$ cat config.mk
export PLATFORM = asap7
export DESIGN_NAME = udp_ingress_arbiter
export DESIGN_NICKNAME = d
export VERILOG_FILES = /design/src/rtl/udp_arb_pkg.sv /design/src/rtl/udp_ingress_arbiter_rr_pick.sv /design/src/rtl/udp_ingress_arbiter.sv
export SDC_FILE = /design/constraint.sdc
export NUM_CORES = 1
export LEC_CHECK = 0
export ABC_AREA = 1
export BUFFER_PORTS_ARGS = -buffer_cell BUFx2_ASAP7_75t_R
export CAP_MARGIN = 5
export CELL_PAD_IN_SITES_DETAIL_PLACEMENT = 2
export CELL_PAD_IN_SITES_GLOBAL_PLACEMENT = 2
export CORE_MARGIN = 0.75
export CORE_UTILIZATION = 28
export CORNER = BC
export CTS_CLUSTER_DIAMETER = 30
export DETAILED_ROUTE_END_ITERATION = 7
export PLACE_DENSITY = 0.9
export SYNTH_ARGS = -nofsm -noshare
export SYNTH_HDL_FRONTEND = slang
export SYNTH_SLANG_ARGS = --single-unit
export TNS_END_PERCENT = 100
$ cat constraint.sdc
# times in ps, capacitances in fF
create_clock -name clk -period 255 [get_ports clk]
set_input_delay 76.5 -clock clk [delete_from_list [all_inputs] [get_ports clk]]
set_output_delay 76.5 -clock clk [all_outputs]
set_load 0.5 [all_outputs]
$ cat src/rtl/udp_arb_pkg.sv
// Shared types and constants for the UDP ingress arbiter.
package udp_arb_pkg;

   localparam int AXIS_DATA_W   = 32;
   localparam int ARB_MAX_PORTS = 16;

   typedef enum logic {
      ARB_IDLE = 1'b0,
      ARB_BUSY = 1'b1
   } arb_state_e;

endpackage

$ cat src/rtl/udp_ingress_arbiter_rr_pick.sv
// Wrap-around priority search: first requester strictly after 'last',
// moving upward and wrapping modulo NUM_PORTS. Purely combinational.
module rr_pick
   import udp_arb_pkg::*;
#(
   parameter int NUM_PORTS = 4,
   parameter int PORT_W    = $clog2(NUM_PORTS)
) (
   input  logic [NUM_PORTS-1:0] req,
   input  logic [PORT_W-1:0]    last,
   output logic [PORT_W-1:0]    pick,
   output logic                 any
);

   // Scan from the farthest candidate down to last+1 so the nearest requester wins.
   always_comb begin
      pick = '0;
      any  = |req;
      for (int i = NUM_PORTS; i >= 1; i--) begin
         if (req[(int'(last) + i) % NUM_PORTS]) begin
            pick = PORT_W'((int'(last) + i) % NUM_PORTS);
         end
      end
   end

endmodule

$ cat src/rtl/udp_ingress_arbiter.sv
// Packet-granular round-robin merge of NUM_PORTS AXI-Stream ingress lanes
// into one registered output stream tagged with the source port.
// Optional per-port completed-packet counters: define UDP_ARB_PKT_CNT_EN.
//
// state    | meaning
// ---------+---------------------------------------------------------------
// ARB_IDLE | no grant held; pick next requester after last_grant
// ARB_BUSY | grant held on port 'grant' until its tlast beat is accepted
module udp_ingress_arbiter
   import udp_arb_pkg::*;
#(
   parameter  int NUM_PORTS = 4,
   localparam int PORT_W    = $clog2(NUM_PORTS)
) (
   input  logic                             clk,
   input  logic                             rst_n,
   input  logic [NUM_PORTS*AXIS_DATA_W-1:0] s_axis_tdata,
   input  logic [NUM_PORTS-1:0]             s_axis_tvalid,
   input  logic [NUM_PORTS-1:0]             s_axis_tlast,
   output logic [NUM_PORTS-1:0]             s_axis_tready,
   output logic [AXIS_DATA_W-1:0]           m_axis_tdata,
   output logic                             m_axis_tvalid,
   output logic                             m_axis_tlast,
   output logic [PORT_W-1:0]                m_axis_tid,
   input  logic                             m_axis_tready
`ifdef UDP_ARB_PKT_CNT_EN
   ,
   output logic [NUM_PORTS*32-1:0]          pkt_cnt
`endif
);

   if (NUM_PORTS < 2 || NUM_PORTS > ARB_MAX_PORTS) begin : g_bad_num_ports
      $error("udp_ingress_arbiter: NUM_PORTS out of range");
   end

   arb_state_e              state_q, state_d;
   logic [PORT_W-1:0]       grant_q, grant_d;
   logic [PORT_W-1:0]       last_grant_q, last_grant_d;
   logic [AXIS_DATA_W-1:0]  m_data_q, m_data_d;
   logic                    m_valid_q, m_valid_d;
   logic                    m_last_q, m_last_d;
   logic [PORT_W-1:0]       m_tid_q, m_tid_d;

   logic [PORT_W-1:0]       pick;
   logic                    any_req;
   logic                    out_free;
   logic                    accept;
   logic                    beat_last;
   logic [AXIS_DATA_W-1:0]  beat_data;

   rr_pick #(
      .NUM_PORTS (NUM_PORTS),
      .PORT_W    (PORT_W)
   ) u_rr_pick (
      .req  (s_axis_tvalid),
      .last (last_grant_q),
      .pick (pick),
      .any  (any_req)
   );

   // Output slot can take a beat when empty or being drained this cycle.
   assign out_free  = !m_valid_q || m_axis_tready;
   assign beat_last = s_axis_tlast[grant_q];
   assign beat_data = s_axis_tdata[grant_q*AXIS_DATA_W +: AXIS_DATA_W];
   assign accept    = (state_q == ARB_BUSY) && s_axis_tvalid[grant_q] && out_free;

   // Only the granted port sees ready, and only while busy.
   always_comb begin
      s_axis_tready = '0;
      if (state_q == ARB_BUSY) begin
         s_axis_tready[grant_q] = out_free;
      end
   end

   // Next-state: grant on any request, release after the tlast beat.
   always_comb begin
      state_d      = state_q;
      grant_d      = grant_q;
      last_grant_d = last_grant_q;
      case (state_q)
         ARB_IDLE: begin
            if (any_req) begin
               grant_d = pick;
               state_d = ARB_BUSY;
            end
         end
         ARB_BUSY: begin
            if (accept && beat_last) begin
               last_grant_d = grant_q;
               state_d      = ARB_IDLE;
            end
         end
         default: state_d = ARB_IDLE;
      endcase
   end

   // Output register: load on accept, empty when drained, else hold.
   always_comb begin
      m_data_d  = m_data_q;
      m_valid_d = m_valid_q;
      m_last_d  = m_last_q;
      m_tid_d   = m_tid_q;
      if (accept) begin
         m_data_d  = beat_data;
         m_last_d  = beat_last;
         m_tid_d   = grant_q;
         m_valid_d = 1'b1;
      end else if (m_axis_tready) begin
         m_valid_d = 1'b0;
      end
   end

   // State and output registers.
   always_ff @(posedge clk or negedge rst_n) begin
      if (!rst_n) begin
         state_q      <= ARB_IDLE;
         grant_q      <= '0;
         last_grant_q <= '0;
         m_data_q     <= '0;
         m_valid_q    <= 1'b0;
         m_last_q     <= 1'b0;
         m_tid_q      <= '0;
      end else begin
         state_q      <= state_d;
         grant_q      <= grant_d;
         last_grant_q <= last_grant_d;
         m_data_q     <= m_data_d;
         m_valid_q    <= m_valid_d;
         m_last_q     <= m_last_d;
         m_tid_q      <= m_tid_d;
      end
   end

   assign m_axis_tdata  = m_data_q;
   assign m_axis_tvalid = m_valid_q;
   assign m_axis_tlast  = m_last_q;
   assign m_axis_tid    = m_tid_q;

`ifdef UDP_ARB_PKT_CNT_EN
   logic [NUM_PORTS*32-1:0] cnt_q, cnt_d;

   // Count a completed packet on its accepted tlast beat; wraps naturally.
   always_comb begin
      cnt_d = cnt_q;
      if (accept && beat_last) begin
         cnt_d[grant_q*32 +: 32] = cnt_q[grant_q*32 +: 32] + 32'd1;
      end
   end

   // Counter register, cleared only by reset.
   always_ff @(posedge clk or negedge rst_n) begin
      if (!rst_n) begin
         cnt_q <= '0;
      end else begin
         cnt_q <= cnt_d;
      end
   end

   assign pkt_cnt = cnt_q;
`endif

endmodule

==> impl_metrics.csv, run 1 <==
group,metric,value,unit
run_status,outcome,"finished clean",
sta,slew_viol_final,0,
routing,wl_m3,640,um
sta,clock_skew,2.06,ps
floorplan,io_pins,179,
synth,synth_cells,305,
setup_path,setup.worst_path.class,"reg2out",
power,total_power,1990,uW
layout,n_antenna_cell,0,
sta,rsz0062_at_grt,"false",
global_routing,grt_pass1_vias,4133,
hold_path,hold_start,"state_q",
global_routing,grt_max_degree,42,
clock_network,cts_tree,"done",
sta,fmax,4110,MHz
routing,wire_per_inst,2.23,um
global_routing,grt.total_usage,8.55,%
floorplan,start_util,28.7,%
setup_path,critPathLaunch,"grant_q[1]",
clock_network,clk_pin_slew,17,ps
global_routing,grt_pass1_wl,2080,um
power,power.density,32500,nW/um2
setup_path,cp.required,179,ps
synth,yosysSeqAreaShare,36.0,%
setup_path,critical-path-top-delay-family,"flip-flops",
clock_network,clock-sinks,41,
hold_path,hp-class,"reg2reg",
routing,drtIter0Drc,41,
routing,top_layer,"M5",
synth,synth_seq_cells,41,
routing,routed_wl,1360,um
sta,fin_setup_tns,0,ps
sta,tightest_slew,141,ps
setup_path,worst-path-max-fanout,5,
clock_network,ctsHoldBuffers,0,
setup_path,path_cells,"BUFx6f, INVx2, NOR2x1, AND2x2, BUFx2",
floorplan,die_w,13.9,um
place,io_buffers,178,
synth,ys_warn_count,1,
setup_path,cp-start-kind,"register",
layout,area_growth,42.0,%
place,gp_congestion,0.582,
layout,fin_nets,661,
floorplan,die_h,13.9,um
clock_network,htree_levels,2,
sta,setup_viol,0,
floorplan,core_area,150,um2
sta,relSlewSlack,56.0,%
sta,hold_viol,0,
routing,ant_nets,0,
routing,first_pass_iters,4,
sta,fin_crit_sh,95.5,%
power,ir_drop,0.00726,V
clock_network,cts_made_buffers,5,
setup_path,r2r-start,"grant_q[1]",
routing,viasPerCell,6.48,
layout,drive_gt1_share,43.5,%
routing,num_vias,3966,
setup_path,cp_data_arrival_time,167,ps
floorplan,die_area,194,um2
routing,m4_length,112,um
clock_network,cts.path.max_buffers,2,
global_routing,grt_overflow,0,
floorplan,rows,45,
clock_network,insertion_delay,41,ps
flow_run,cap_violations,0,
synth,syn-mean-instance-area,0.142,um2
setup_path,cp_num_buf_inv,3,
setup_path,crit_slowest_cell,"DFFASRHQNx1",
routing,drc,0,
synth,synth_area,43.2,um2
sta,fin_crit,244,ps
layout,nFillCells,955,
setup_path,max_stage_delay,49,ps
synth,synth_cell_types,20,
setup_path,end_kind,"output port",
place,hpwl,1140,um
clock_network,root_buffer,"BUFx4",
routing,wl_m2,504,um
power,total_leakage_power,0.0272,uW
## cell families (layout without fill, tap and decap cells)
logic type	count (synthesis)	after routing	synth area share, %
AND/OR/NAND/NOR	66	66	13.5
buffers and inverters	70	247	8.78
AO/OA/AOI/OAI	126	126	41.3
other	1	41	0.101
XOR/XNOR	1	1	0.371
flip-flops	41	41	36.0
## cells in the final DEF (no fill, tap or decap)
cell type and count:
BUFx24 1, AOI221x1 32, AND2x4 1, OR2x2 1, AND2x2 23, INVx2 1, AOI21x1 25, DFFASRHQNx1 41
AO22x1 36, BUFx6f 1, OAI21x1 24, TIEHIx1 41, OAI22x1 1, INVx4 1, NAND2x1 29, AO21x1 8
BUFx4 5, BUFx3 10, INVx1 48, BUFx8 1, XNOR2x2 1, NOR2x1 10, BUFx2 179, NOR2x2 2
## timing repair
item,CTS,global route
endpoints found under the setup margin,2,1
setup buffers,1,0
gates resized for setup,1,1
gates cloned,0,0
## area by class of cell
| type | instances | area (um2) | share of cell area, % |
|---|---|---|---|
| multi-input combinational | 193 | 23.9 | 39.0 |
| sequential | 41 | 15.5 | 25.3 |
| timing repair buffer | 190 | 14.4 | 23.5 |
| tap | 90 | 2.62 | 4.28 |
| inverter | 50 | 2.25 | 3.66 |
| tie | 41 | 1.79 | 2.92 |
| clock buffer | 7 | 0.758 | 1.24 |
## worst reg2reg max path: stages (launching register included)
cell,delay [ps]
DFFASRHQNx1,49
BUFx6f,20
INVx2,9
NOR2x1,15
AO22x1,26
OAI21x1,16
BUFx24,26
NOR2x2,30
NAND2x1,15
OAI21x1,9
## per-layer routing
layer  up-vias  GRT usage [%]
M1        1462              -
M2        2117           18.0
M3         269           17.2
M4         118           2.58
M5           0           3.99
M6           0              0
M7           -              0
## flip-flops by register name, indices dropped and copies added (netlist names)
name and flops:
m_axis_tlast 1, state_q 1, m_axis_tid 2, m_axis_tvalid 1, m_axis_tdata 32, grant_q 2
last_grant_q 2
## where the power goes
group	total, uW	leakage [uW]	internal [uW]	switching [uW]
logic	1360	0.0218	579	780
registers	492	0.00481	426	65.6
clock network	143	0.000576	69.7	73.3
total	1990	0.0272	1070	919
## through the flow
step           hold WS (ps)  instance area [um2]  worst slack [ps]  instances  utilization (%)
2_1_floorplan          39.4                 44.9              34.6        345                -
3_5_place_dp           42.1                 60.3              18.8        604             40.1
6_report               42.2                 61.3              11.5        612             40.8
4_1_cts                42.3                 61.3              3.43        612             40.8
3_3_place_gp           42.3                 60.3              19.5        604             40.1
5_1_grt                43.8                 61.3              5.21        612             40.8
## Yosys cell counts (all sizes together)
master      n  area share, %
NOR2       12            2.6
OR2         1           0.20
DFFASRHQN  41             36
AOI21      25            6.8
INV        50            5.2
BUF        20            3.6
AND2       24            4.9
AO22       36             11
TIEHI       1           0.10
OAI21      24            6.5
AO21        8            1.6
OAI22       1           0.34
XNOR2       1           0.37
AOI221     32             15
NAND2      29            5.9
## path summary, 6_finish.rpt
path	endpoint	slack (ps)	depth (start not counted)
hold reg to reg	state_q	42	1
setup / recovery	s_axis_tready[1]	11	5
setup reg to reg	last_grant_q[0]	35	9
min in group asynchronous	m_axis_tid[0]	55	1
hold / removal	state_q	42	1
max in group asynchronous	m_axis_tdata[16]	169	1
Note: power is estimated with default switching activity, not from simulation.
==> run 2: changes to the inputs <==
--- a/config.mk
+++ b/config.mk
@@ -11,11 +11,11 @@
 export CELL_PAD_IN_SITES_DETAIL_PLACEMENT = 2
 export CELL_PAD_IN_SITES_GLOBAL_PLACEMENT = 2
 export CORE_MARGIN = 0.75
-export CORE_UTILIZATION = 28
+export CORE_UTILIZATION = 30
 export CORNER = BC
 export CTS_CLUSTER_DIAMETER = 30
 export DETAILED_ROUTE_END_ITERATION = 7
-export PLACE_DENSITY = 0.9
+export PLACE_DENSITY = 0.95
 export SYNTH_ARGS = -nofsm -noshare
 export SYNTH_HDL_FRONTEND = slang
 export SYNTH_SLANG_ARGS = --single-unit
==> constraint.sdc (replaced) <==
# times in ps, capacitances in fF
create_clock -name clk -period 310 [get_ports clk]
set_input_delay 93 -clock clk [delete_from_list [all_inputs] [get_ports clk]]
set_output_delay 93 -clock clk [all_outputs]
set_load 0.5 [all_outputs]
==> impl_metrics.csv, run 2 (synthesis gave the netlist of run 1 again) <==
group,metric,value,unit
run_status,outcome,"finished clean",
sta,setup_viol,0,
power,power.density,26900,nW/um2
place,hpwl,1120,um
sta,slew_viol_final,0,
place,gp_congestion,0.597,
layout,largest_reg_flops,32,
sta,hold_viol,0,
clock_network,cts_tree,"done",
layout,nFillCells,930,
place,place_area,59.7,um2
flow_run,cap_violations,0,
clock_network,postCtsSetupRepairBufs,0,
place,io_buffers,178,
setup_path,worst-path-max-fanout,15,
sta,setup_slack,22.2,ps
routing,routed_wl,1360,um
setup_path,cp_data_arrival_time,195,ps
global_routing,grt_pass1_vias,4174,
layout,area_growth,40.6,%
sta,fin_crit_sh,92.8,%
setup_path,setup.worst_path.class,"reg2out",
floorplan,io_pins,179,
floorplan,die_h,13.5,um
routing,m4_length,117,um
floorplan,start_util,30.3,%
clock_network,cts_made_buffers,5,
power,ir_drop,0.00438,V
clock_network,clk_pin_slew,19,ps
setup_path,cp.required,217,ps
routing,wl_m3,677,um
clock_network,ctsHoldBuffers,0,
layout,finish.utilization,42.6,%
routing,first_pass_iters,2,
routing,viasPerCell,6.38,
floorplan,die_w,13.5,um
clock_network,cts.path.max_buffers,2,
sta,tightest_slew,144,ps
sta,clock_skew,2.90,ps
routing,drc,0,
sta,whs,44.3,ps
global_routing,grt_pass1_wl,2090,um
layout,fin_area,60.7,um2
floorplan,die_area,182,um2
clock_network,cts_resized,0,
floorplan,core_area,142,um2
layout,n_antenna_cell,0,
sta,fin_crit,288,ps
routing,ant_nets,0,
global_routing,grt_overflow,0,
layout,fin_nets,657,
clock_network,clock-sinks,41,
routing,top_layer,"M5",
setup_path,end_kind,"output port",
routing,wl_m2,456,um
sta,relSlewSlack,54.9,%
sta,fmax,3470,MHz
clock_network,root_buffer,"BUFx4",
floorplan,rows,44,
clock_network,htree_levels,2,
power,total_leakage_power,0.0265,uW
global_routing,grt_max_degree,42,
layout,mostFrequentLayoutCell,"BUFx2",
layout,drive_gt1_share,43.0,%
sta,fin_setup_tns,0,ps
layout,final_cell_mix,"BUFx2, INVx1, DFFASRHQNx1, TIEHIx1, AO22x1",
place,pre_cts_slack,40.1,ps
routing,drtIter0Drc,38,
clock_network,insertion_delay,43,ps
hold_path,hp-class,"reg2reg",
setup_path,cp-start-kind,"register",
global_routing,grt.total_usage,9.17,%
routing,num_vias,3870,
sta,rsz0062_at_grt,"false",
routing,wire_per_inst,2.24,um
run 2: cell type report:
| cell class | instances | area (um2) | share of cell area (%) |
|---|---|---|---|
| well taps | 88 | 2.57 | 4.22 |
| multi-input cells | 193 | 23.8 | 39.2 |
| repair buffers | 186 | 13.7 | 22.6 |
| clock buffers | 8 | 1.05 | 1.73 |
| tie cells | 41 | 1.79 | 2.95 |
| flip-flops and latches | 41 | 15.5 | 25.6 |
| inverters | 50 | 2.25 | 3.70 |
run 2: worst max-delay path, cell delays in order, from the launching register on:
cell and delay (ps):
DFFASRHQNx1 63, NOR2x1 47, AND2x2 28, BUFx2 13
run 2: metrics by stage:
step / power [uW] / cells
detailed placement: 1490 / 599
global placement: 1470 / 599
finish: 1630 / 607
CTS: 1650 / 607
global route: 1710 / 607
floorplan: 1250 / 345
run 2: path summary, 6_finish.rpt:
check	slack, ps	endpoint	cells past startpoint	from
worst max-delay path	22	s_axis_tready[3]	3	grant_q[1]
worst min-delay path	44	state_q	1	state_q
worst max register to register	58	m_axis_tdata[15]	6	grant_q[1]
worst min register to register	44	state_q	1	state_q
max in group asynchronous	206	m_axis_tdata[18]	1	rst_n
min in group asynchronous	74	m_axis_tdata[25]	1	rst_n
run 2: metal layers:
metal / track usage, % / vias to the layer above
M1: - / 1455
M2: 17.7 / 2025
M3: 19.8 / 255
M4: 2.93 / 135
M5: 4.13 / 0
M6: 0 / 0
M7: 0 / -
run 2: power breakdown:
| group | switching [uW] | internal [uW] | total [uW] |
|---|---|---|---|
| Clock | 65.8 | 86.1 | 152 |
| Combinational | 621 | 442 | 1060 |
| Sequential | 66.2 | 350 | 416 |
